--- src/rtl/seq_serializer.sv ---
// seq_serializer: parallel-to-serial converter that feeds a downstream
// sequence detector one bit at a time.
// A word is accepted on load_valid & load_ready and is then shifted out on w,
// one bit per shift_en cycle. One extra word can wait in a pending register,
// so consecutive words leave with no gap between them.
//
// Ports
//   clk         in   clock, all state changes on the rising edge
//   rst_n       in   asynchronous active-low reset
//   data_in     in   [WIDTH-1:0] parallel word
//   load_valid  in   data_in is valid this cycle
//   load_ready  out  word is accepted this cycle (== !pending_full)
//   shift_en    in   downstream samples w this cycle, advance one bit
//   w           out  current serial bit (0 when w_valid=0)
//   w_valid     out  w carries a real data bit
//   word_done   out  one-cycle pulse after the last bit of a word is consumed
module seq_serializer #(
   parameter int unsigned WIDTH     = 8,
   parameter bit          MSB_FIRST = 1'b1
) (
   input  logic             clk,
   input  logic             rst_n,
   input  logic [WIDTH-1:0] data_in,
   input  logic             load_valid,
   output logic             load_ready,
   input  logic             shift_en,
   output logic             w,
   output logic             w_valid,
   output logic             word_done
);

   localparam int unsigned CW      = $clog2(WIDTH) + 1;
   localparam int unsigned OUT_IDX = MSB_FIRST ? WIDTH - 1 : 0;

   typedef enum logic {
      IDLE  = 1'b0,
      SHIFT = 1'b1
   } state_e;

   state_e           state_q, state_d;
   logic [WIDTH-1:0] shift_q, shift_d;
   logic [WIDTH-1:0] pend_q, pend_d;
   logic             pend_full_q, pend_full_d;
   logic [CW-1:0]    cnt_q, cnt_d;
   logic             w_q, w_d;
   logic             done_q, done_d;

   logic             load_xfer;
   logic             last_bit;
   logic [WIDTH-1:0] shifted;

   // A free pending slot is the only condition for accepting a word.
   assign load_ready = !pend_full_q;
   assign load_xfer  = load_valid && !pend_full_q;
   assign last_bit   = (cnt_q == CW'(WIDTH - 1));

   // Shift one position toward the output end.
   always_comb begin
      if (MSB_FIRST) shifted = {shift_q[WIDTH-2:0], 1'b0};
      else           shifted = {1'b0, shift_q[WIDTH-1:1]};
   end

   // Next-state and output decode.
   always_comb begin
      state_d     = state_q;
      shift_d     = shift_q;
      pend_d      = pend_q;
      pend_full_d = pend_full_q;
      cnt_d       = cnt_q;
      done_d      = 1'b0;

      case (state_q)
         IDLE: begin
            pend_full_d = 1'b0;
            if (load_xfer) begin
               shift_d = data_in;
               cnt_d   = '0;
               state_d = SHIFT;
            end
         end

         SHIFT: begin
            if (shift_en && last_bit) begin
               done_d = 1'b1;
               cnt_d  = '0;
               // pending_full blocks load_xfer, so these branches are exclusive
               if (pend_full_q) begin
                  shift_d     = pend_q;
                  pend_full_d = 1'b0;
               end else if (load_xfer) begin
                  shift_d = data_in;
               end else begin
                  shift_d = '0;
                  state_d = IDLE;
               end
            end else begin
               if (shift_en) begin
                  shift_d = shifted;
                  cnt_d   = cnt_q + CW'(1);
               end
               if (load_xfer) begin
                  pend_d      = data_in;
                  pend_full_d = 1'b1;
               end
            end
         end

         default: begin
            state_d     = IDLE;
            shift_d     = '0;
            cnt_d       = '0;
            pend_full_d = 1'b0;
         end
      endcase

      // Serial bit is registered from the next shift-register value.
      w_d = (state_d == SHIFT) ? shift_d[OUT_IDX] : 1'b0;
   end

   // State and datapath registers.
   always_ff @(posedge clk or negedge rst_n) begin
      if (!rst_n) begin
         state_q     <= IDLE;
         shift_q     <= '0;
         pend_q      <= '0;
         pend_full_q <= 1'b0;
         cnt_q       <= '0;
         w_q         <= 1'b0;
         done_q      <= 1'b0;
      end else begin
         state_q     <= state_d;
         shift_q     <= shift_d;
         pend_q      <= pend_d;
         pend_full_q <= pend_full_d;
         cnt_q       <= cnt_d;
         w_q         <= w_d;
         done_q      <= done_d;
      end
   end

   assign w         = w_q;
   assign w_valid   = (state_q == SHIFT);
   assign word_done = done_q;

endmodule

--- config.mk ---
export PLATFORM = asap7
export DESIGN_NAME = seq_serializer
export DESIGN_NICKNAME = d
export VERILOG_FILES = /design/src/rtl/seq_serializer.sv
export SDC_FILE = /design/constraint.sdc
export NUM_CORES = 1
export LEC_CHECK = 0
export BUFFER_PORTS_ARGS = -buffer_cell BUFx2_ASAP7_75t_R
export CORE_UTILIZATION = 45
export CORNER = BC
export DETAILED_ROUTE_END_ITERATION = 10
export PLACE_DENSITY = 0.64
export SYNTH_ARGS = -nofsm -noshare
export SYNTH_HDL_FRONTEND = slang
export SYNTH_SLANG_ARGS = --single-unit
--- constraint.sdc ---
# times in ps, capacitances in fF
create_clock -name clk -period 190 [get_ports clk]
set_input_delay 9.5 -clock clk [delete_from_list [all_inputs] [get_ports clk]]
set_output_delay 9.5 -clock clk [all_outputs]
set_load 2 [all_outputs]
==> out/results.txt, run 1 <==
status: completed
P_leak: 11.6 nW
Slew Limit Headroom: 0.756
DR DRC count: 0
Synth Cell Area: 20.5 sq um
Non-Filler Instances: 235
final setup fails: 0
Required @ worst endpoint: 214 ps
ys flop type: DFFASRHQNx1
Top Ports: 16
PwrDens: 28700 nW/um^2
total CTS buffers: 3
drt wl/cell: 1.62 um
Fin. Hold Viols: 0
total chip power: 0.699 mW
setup tns final: 0 ps
post-placement cell count: 225
Fmax achieved: 5420 MHz
critical path fanouts, max: 10
clk buf depth: 2
die height: 8.75 um
hold_buf cts: 6
asr flop ratio synth: 1.00
DP HPWL: 290 um
period utilization: 0.971
CP Buf/Inv Count: 0
# nets final: 200
synthesized instance count: 142
sequential share of the synthesized area: 0.444
Post-CTS Repair Setup Buffers: 0
post-layout utilization of the core: 0.563
CP peak stage delay: 69 ps
Reg-to-Reg Start: w_valid
Clock Sinks: 24
area growth from synthesis to layout: 19.1%
Synth Warn #: 1
FILL cells: 240
Worst EP arrival: 209 ps
crit end category: register
antenna-violating nets left: 0
Critical path origin: w_valid
Vias per Instance: 6.41
R2R depth: 3
Std-Cell Rows: 24
final design area excluding fillers: 24.4 sq um
Initial DRC Count: 18
R2R setup slack: 6 ps
Crit path max-delay family: simple AND/OR/NAND/NOR gates
die area: 76.5 sq um
Starting Density: 0.472
largest net degree at the start of global routing: 25
unrepaired setup endpoints after global routing: false
via count: 1507
gp weighted congestion: 0.494
area of the core: 43.4 sq um
most frequent cells in the layout: 24 x BUFx2, 24 x DFFASRHQNx1, 24 x TIEHIx1, 19 x INVx1, 11 x OA21x2
die width: 8.75 um
DP Area: 23.6 sq um
flops & latches, synth: 24
CTS tree: done
Clock Latency Late Sink: 36 ps
Cell variety after synth: 30
Overall Global Routing Usage: 0.0639
Max Clock Skew: 2.73 ps
Slew @ Worst Pin: 78.1 ps
ANT cells: 0
Initial DRT Pass Iterations: 2
cell-by-cell trace of the critical path: NAND3x1 -> AND2x2 -> AO221x1
CTS Root Cell: BUFx2
Crit-path slowest cell: DFFASRHQNx1
htree depth: 1
first-pass GRT wire length: 641 um
CP endpoint: shift_q[3]
Tmin final: 184 ps
global route overflow: 0
WL final: 380 um
Worst Hold Class: in2reg
max cap viols: 0
Setup CP Type: reg2reg
number of I/O port buffers: 15
Synth Area per Inst: 0.144 sq um
CTS clock-pin slew for the worst setup and hold paths: 31 ps
number of stages on the worst setup path: 3
maximum VDD drop: 5.31 mV
cts repair resizes: 0
Final Max Slew Viols: 0
vias in the first global route: 1345
share of cells above drive strength 1: 0.305
R2R Path End: shift_q[3]
Startpoint Class: register
-- synthesized netlist by cell type, types with 2 or more instances --
cell type	instances	area (sq um)
DFFASRHQNx1	24	9.10
INVx1	19	0.831
OA21x2	11	1.12
AND3x1	10	0.875
AO21x1	8	0.700
AOI22x1	8	1.17
OR4x1	8	0.816
OR2x2	7	0.612
NOR2x1	6	0.525
BUFx3	5	0.437
OAI21x1	5	0.583
OR3x1	5	0.437
NAND2x1	4	0.350
AND2x2	3	0.262
AO32x1	2	0.233
BUFx2	2	0.146
OAI22x1	2	0.292
-- worst min-delay path by stage --
stage               start         end  slack (ps)  cells after the start
6_report       data_in[4]  shift_q[4]           1                      4
2_1_floorplan       rst_n    cnt_q[0]          -7                      0
4_1_cts        data_in[4]  shift_q[4]           1                      4
5_1_grt        data_in[4]  shift_q[4]         0.7                      4
3_5_place_dp        rst_n   word_done          24                      1
3_3_place_gp        rst_n   word_done          23                      1
-- per-layer routing --
layer,wire length [um],vias up,part of all wire,GRT usage
M7,0,-,0,0
M6,0,0,0,0
M5,10,0,0.026,0.0185
M4,29,14,0.076,0.0166
M3,179,83,0.47,0.123
M2,161,846,0.42,0.154
M1,-,564,-,-
-- cell families (layout without fill, tap and decap cells) --
| kind of cell | Yosys count | in the layout | share of synthesized area |
|---|---|---|---|
| other | 1 | 24 | 0.00214 |
| DFF | 24 | 24 | 0.444 |
| and+or+nand+nor | 48 | 48 | 0.230 |
| xor gates and xnor gates | 1 | 1 | 0.00783 |
| AOI/OAI and AO/OA | 40 | 40 | 0.227 |
| buffers and inverters | 28 | 50 | 0.0890 |
-- metrics by stage --
| stage | hold WS [ps] | setup WS [ps] |
|---|---|---|
| floorplan | -7.40 | 13.7 |
| global placement | 23.4 | 13.3 |
| detailed placement | 23.7 | 10.5 |
| CTS | 1.07 | 5.37 |
| global route | 0.698 | 1.56 |
| finish | 1.27 | 5.55 |
-- final cells by class --
class	instances	area, sq um	share of cell area
tie cells	24	1.05	0.0430
well taps	48	1.40	0.0573
repair buffers	26	1.97	0.0806
flip-flops and latches	24	9.10	0.373
clock buffers	4	0.394	0.0161
inverters	20	0.977	0.0400
multi-input cells	89	9.52	0.390
-- where the power goes --
group / leakage (nW) / switching [mW] / total [mW] / internal [mW]
Combinational: 8.48 / 0.141 / 0.287 / 0.145
Sequential: 2.80 / 0.0443 / 0.307 / 0.263
Clock: 0.283 / 0.0598 / 0.105 / 0.0454
Total: 11.6 / 0.246 / 0.699 / 0.454
-- sequential cells by signal, indices dropped and copies added, names as in the netlist --
signal       flops
pend_full_q      1
shift_q          8
w_valid          1
word_done        1
pend_q           8
cnt_q            4
w                1
-- worst register-to-register path, stage delays in order, from the launching register on --
cell and delay, ps:
DFFASRHQNx1 69, NAND3x1 45, AND2x2 34, AO221x1 24
Power figures use the tool's default switching activity.
==> run 2, diff against run 1 <==
--- a/config.mk
+++ b/config.mk
@@ -9,7 +9,7 @@
 export CORE_UTILIZATION = 45
 export CORNER = BC
 export DETAILED_ROUTE_END_ITERATION = 10
-export PLACE_DENSITY = 0.64
+export PLACE_DENSITY = 0.77
 export SYNTH_ARGS = -nofsm -noshare
 export SYNTH_HDL_FRONTEND = slang
 export SYNTH_SLANG_ARGS = --single-unit
==> out/results.txt, run 2 (synthesis gave the netlist of run 1 again) <==
status: completed
CTS Root Cell: BUFx2
Overall Global Routing Usage: 0.0634 (-0.000479)
largest net degree at the start of global routing: 25 (unchanged)
Initial DRT Pass Iterations: 2 (unchanged)
final setup fails: 0 (unchanged)
Final Max Slew Viols: 0 (unchanged)
register area: 9.10 sq um (unchanged)
Clock Latency Late Sink: 36 ps (about the same)
Post-CTS Repair Setup Buffers: 0 (unchanged)
Setup CP Type: reg2reg
ANT cells: 0 (unchanged)
Max Clock Skew: 3.22 ps (+0.488 ps)
Initial DRC Count: 11 (-7)
P_leak: 11.7 nW (+0.92%)
global route overflow: 0 (unchanged)
gp weighted congestion: 0.497 (+0.65%)
Fin. Hold Viols: 0 (unchanged)
total CTS buffers: 3 (unchanged)
drt wl/cell: 1.60 um (-0.95%)
Startpoint Class: register
vias in the first global route: 1408 (+4.7%)
Top Ports: 16 (unchanged)
die area: 76.5 sq um (unchanged)
Slew @ Worst Pin: 75.7 ps (-2.48 ps)
first-pass GRT wire length: 634 um (-1.1%)
WL final: 378 um (-0.53%)
DP HPWL: 292 um (+0.65%)
maximum VDD drop: 4.68 mV (-12%)
switching share of power: 0.360 (+0.00854)
number of I/O port buffers: 15 (unchanged)
logic gate share of total power: 0.431 (+0.021)
die height: 8.75 um (unchanged)
FILL cells: 232 (-3.3%)
Switching Power: 0.243 mW (-0.92%)
Starting Density: 0.472 (unchanged)
Fmax achieved: 5430 MHz (+0.15%)
hold path startpoint: data_in[4]
Regs by FF count: pend_q (8), shift_q (8), cnt_q (4)
Worst EP arrival: 207 ps (-2 ps)
CTS clock-pin slew for the worst setup and hold paths: 28 ps (-3 ps)
setup tns final: 0 ps (unchanged)
critical path fanouts, max: 8 (-2)
cell-by-cell trace of the critical path: INVx8 -> NAND2x1 -> BUFx3 -> OR3x1 -> AOI22x1
post-placement cell count: 227 (+0.89%)
die width: 8.75 um (unchanged)
Crit-path slowest cell: DFFASRHQNx1
period utilization: 0.969 (-0.00146)
area of the core: 43.4 sq um (unchanged)
sequential fraction of design power: 0.457 (+0.018)
Internal Power: 0.433 mW (-4.5%)
Vias per Instance: 6.33 (-1.3%)
Std-Cell Rows: 24 (unchanged)
total chip power: 0.676 mW (-3.3%)
Crit path max-delay family: flip-flops
htree depth: 1 (unchanged)
share of cells above drive strength 1: 0.314 (+0.00902)
DR DRC count: 0 (unchanged)
unrepaired setup endpoints after global routing: false
CP Buf/Inv Count: 2 (+2)
CTS tree: done
Required @ worst endpoint: 212 ps (-2 ps)
Worst Hold Class: in2reg
Tmin final: 184 ps (-0.277 ps)
Slew Limit Headroom: 0.764 (+0.00774)
via count: 1494 (-0.86%)
clk buf depth: 2 (unchanged)
clock network fraction of design power: 0.112 (-0.038)
CP peak stage delay: 74 ps (+5 ps)
max cap viols: 0 (unchanged)
Critical path origin: w_valid
area growth from synthesis to layout: 19.8%
Reg-to-Reg Start: w_valid
crit end category: register
# nets final: 202 (+1.0%)
multi-input logic area: 9.65 sq um (+1.4%)
antenna-violating nets left: 0 (unchanged)
Clock Sinks: 24 (unchanged)
most frequent cells in the layout: 24 x BUFx2, 24 x DFFASRHQNx1, 24 x TIEHIx1, 19 x INVx1, 11 x OA21x2
Non-Filler Instances: 236 (+0.43%)
PwrDens: 27600 nW/um^2 (-3.8%)
run 2: power groups by stage:
stage | Clock, mW | Combinational (mW) | Sequential [mW]
floorplan | 0 | 0.243 | 0.309
global route | 0.0823 | 0.303 | 0.312
detailed placement | 0 | 0.283 | 0.315
CTS | 0.0784 | 0.288 | 0.309
global placement | 0 | 0.281 | 0.312
finish | 0.0760 | 0.291 | 0.309
run 2: timing repair:
item,CTS,global route
hold buffers,6,0
hold endpoints to repair,29,0
setup endpoints to repair,0,1
resized for setup,0,1
run 2: worst reg2reg max path, stage by stage, from the launching register on:
cell,delay (ps)
DFFASRHQNx1,74
INVx8,15
NAND2x1,20
BUFx3,26
OR3x1,26
AOI22x1,11
run 2: metal layers:
metal | wire (um) | vias to the layer above | global-route usage
M2 | 135 | 826 | 0.132
M4 | 29 | 14 | 0.0150
M7 | 0 | - | 0
M6 | 0 | 0 | 0
M5 | 14 | 0 | 0.0241
M3 | 198 | 88 | 0.136
M1 | - | 566 | -
run 2: layout make-up:
type,count,area share
inverters,20,0.0398
well taps,48,0.0570
tie cells,24,0.0428
multi-input cells,89,0.393
flip-flops and latches,24,0.371
repair buffers,28,0.0873
clock buffers,3,0.00891
run 2: through the flow:
stage | utilization | setup slack, ps | cell area, sq um | hold WS [ps]
6_report | 0.566 | 5.82 | 24.5 | 3.63
5_1_grt | 0.566 | 3.29 | 24.5 | 1.76
4_1_cts | 0.563 | 4.14 | 24.4 | 2.71
3_5_place_dp | 0.547 | 6.40 | 23.8 | 23.0
3_3_place_gp | 0.547 | 11.7 | 23.8 | 22.6
2_1_floorplan | - | 13.7 | 21.5 | -7.40
run 2: final timing paths:
check / to / slack (ps) / cells after the start
max: shift_q[5] / 6 / 5
min: shift_q[4] / 4 / 4
max reg2reg: shift_q[5] / 6 / 5
min reg2reg: shift_q[0] / 39 / 1
max in group asynchronous: w / 169 / 3
min in group asynchronous: w_valid / 5 / 3
==> run 3, diff against run 2 <==
--- a/config.mk
+++ b/config.mk
@@ -6,10 +6,12 @@
 export NUM_CORES = 1
 export LEC_CHECK = 0
 export BUFFER_PORTS_ARGS = -buffer_cell BUFx2_ASAP7_75t_R
-export CORE_UTILIZATION = 45
+export CELL_PAD_IN_SITES_DETAIL_PLACEMENT = 1
+export CELL_PAD_IN_SITES_GLOBAL_PLACEMENT = 2
+export CORE_UTILIZATION = 40
 export CORNER = BC
 export DETAILED_ROUTE_END_ITERATION = 10
-export PLACE_DENSITY = 0.77
+export PLACE_DENSITY = 0.93
 export SYNTH_ARGS = -nofsm -noshare
 export SYNTH_HDL_FRONTEND = slang
 export SYNTH_SLANG_ARGS = --single-unit
==> out/results.txt, run 3 (synthesis gave the netlist of run 1 again) <==
status: completed
final setup fails: 0 (unchanged)
area growth from synthesis to layout: 21.9%
max cap viols: 0 (unchanged)
Final Max Slew Viols: 0 (unchanged)
unrepaired setup endpoints after global routing: false
Worst Hold Class: in2async
Initial DRT Pass Iterations: 3 (+1)
vias in the first global route: 1506 (+7.0%)
total chip power: 0.714 mW (+5.5%)
WL final: 414 um (+9.5%)
die width: 9.16 um (+4.7%)
# nets final: 205 (+1.5%)
Post-Place Setup Slack: 11.4 ps (+4.97 ps)
Initial DRC Count: 33 (+22)
critical path fanouts, max: 6 (-2)
crit end category: register
period utilization: 0.946 (-0.0238)
PwrDens: 28600 nW/um^2 (+3.6%)
drt wl/cell: 1.70 um (+5.9%)
die height: 9.16 um (+4.7%)
DP HPWL: 342 um (+17%)
Fin. Hold Viols: 0 (unchanged)
R2R depth: 5 (unchanged)
Starting Density: 0.409 (-0.0627)
Max Clock Skew: 3.48 ps (+0.255 ps)
Required @ worst endpoint: 213 ps (about the same)
Regs by FF count: pend_q (8), shift_q (8), cnt_q (4)
CTS Root Cell: BUFx2
clk buf depth: 2 (unchanged)
Setup CP Type: reg2reg
CTS tree: done
number of I/O port buffers: 15 (unchanged)
Worst EP arrival: 203 ps (-3 ps)
DR DRC count: 0 (unchanged)
die area: 83.8 sq um (+9.6%)
P_leak: 12.1 nW (+3.4%)
area of the core: 50.0 sq um (+15%)
Reg-to-Reg Start: w_valid
Slew Limit Headroom: 0.760 (-0.00336)
R2R setup slack: 10 ps (+5 ps)
post-layout utilization of the core: 0.499 (-0.0664)
Overall Global Routing Usage: 0.0621 (-0.00128)
Startpoint Class: register
Clock Sinks: 24 (unchanged)
Vias per Instance: 6.04 (-4.6%)
via count: 1474 (-1.3%)
hold_ws: 0.0921 ps (-3.54 ps)
setup tns final: 0 ps (unchanged)
first-pass GRT wire length: 695 um (+9.6%)
maximum VDD drop: 4.17 mV (-11%)
Clock Latency Late Sink: 37 ps (about the same)
setup ws final: 10.3 ps (+4.51 ps)
total CTS buffers: 3 (unchanged)
largest net degree at the start of global routing: 25 (unchanged)
CTS clock-pin slew for the worst setup and hold paths: 31 ps (+3 ps)
share of cells above drive strength 1: 0.328 (+0.0143)
gp weighted congestion: 0.506 (+1.8%)
antenna-violating nets left: 0 (unchanged)
htree depth: 1 (unchanged)
R2R Path End: shift_q[5]
Critical path origin: w_valid
ANT cells: 0 (unchanged)
most frequent cells in the layout: 24 x BUFx2, 24 x DFFASRHQNx1, 24 x TIEHIx1, 19 x INVx1, 11 x OA21x2
Tmin final: 180 ps (-4.51 ps)
Top Ports: 16 (unchanged)
global route overflow: 0 (unchanged)
FILL cells: 338 (+46%)
Fmax achieved: 5570 MHz (+2.5%)
Std-Cell Rows: 26 (+8.3%)
Slew @ Worst Pin: 76.7 ps (+1.08 ps)
## run 3: worst max path at each step
stage	end	slack, ps	cells after the start
after floorplan	shift_q[3]	14	4
after global placement	shift_q[3]	15	5
after detailed placement	pend_q[6]	11	4
after CTS	shift_q[0]	7	5
after global routing	shift_q[1]	7	5
final	shift_q[5]	10	5
## run 3: metrics by stage
| step | cells | cell area, sq um |
|---|---|---|
| floorplan | 165 | 21.5 |
| global placement | 234 | 24.1 |
| detailed placement | 234 | 24.1 |
| CTS | 244 | 25.0 |
| global route | 244 | 25.0 |
| finish | 244 | 25.0 |
## run 3: layer usage
metal / routed length (um) / up-vias / track usage
M5: 13 / 0 / 0.0175
M6: 0 / 0 / 0
M3: 217 / 49 / 0.132
M7: 0 / - / 0
M2: 162 / 836 / 0.135
M4: 21 / 15 / 0.0153
M1: - / 574 / -
## run 3: where the power goes
group	internal [mW]	total [mW]	switching, mW
clock	0.0454	0.105	0.0597
sequential	0.263	0.305	0.0425
combinational	0.154	0.303	0.149
## run 3: final cells by class
type	count	area, sq um	share of cell area
clock buffers	4	0.394	0.0158
well taps	52	1.52	0.0607
inverters	20	0.977	0.0391
repair buffers	31	2.41	0.0963
tie cells	24	1.05	0.0420
multi-input cells	89	9.54	0.382
flip-flops and latches	24	9.10	0.364
## run 3: timing repair
item | 4_1_cts | 5_1_grt
gates resized for setup | 0 | 1
endpoints found under the hold margin | 29 | 0
hold buffers | 6 | 0
setup buffers | 0 | 0
setup endpoints to repair | 0 | 1
## run 3: critical path, cell delays in order, from the launching register on
cell	delay, ps
DFFASRHQNx1	69
NAND3x1	37
BUFx3	23
OR2x2	15
AOI22x1	9
AOI22x1	12
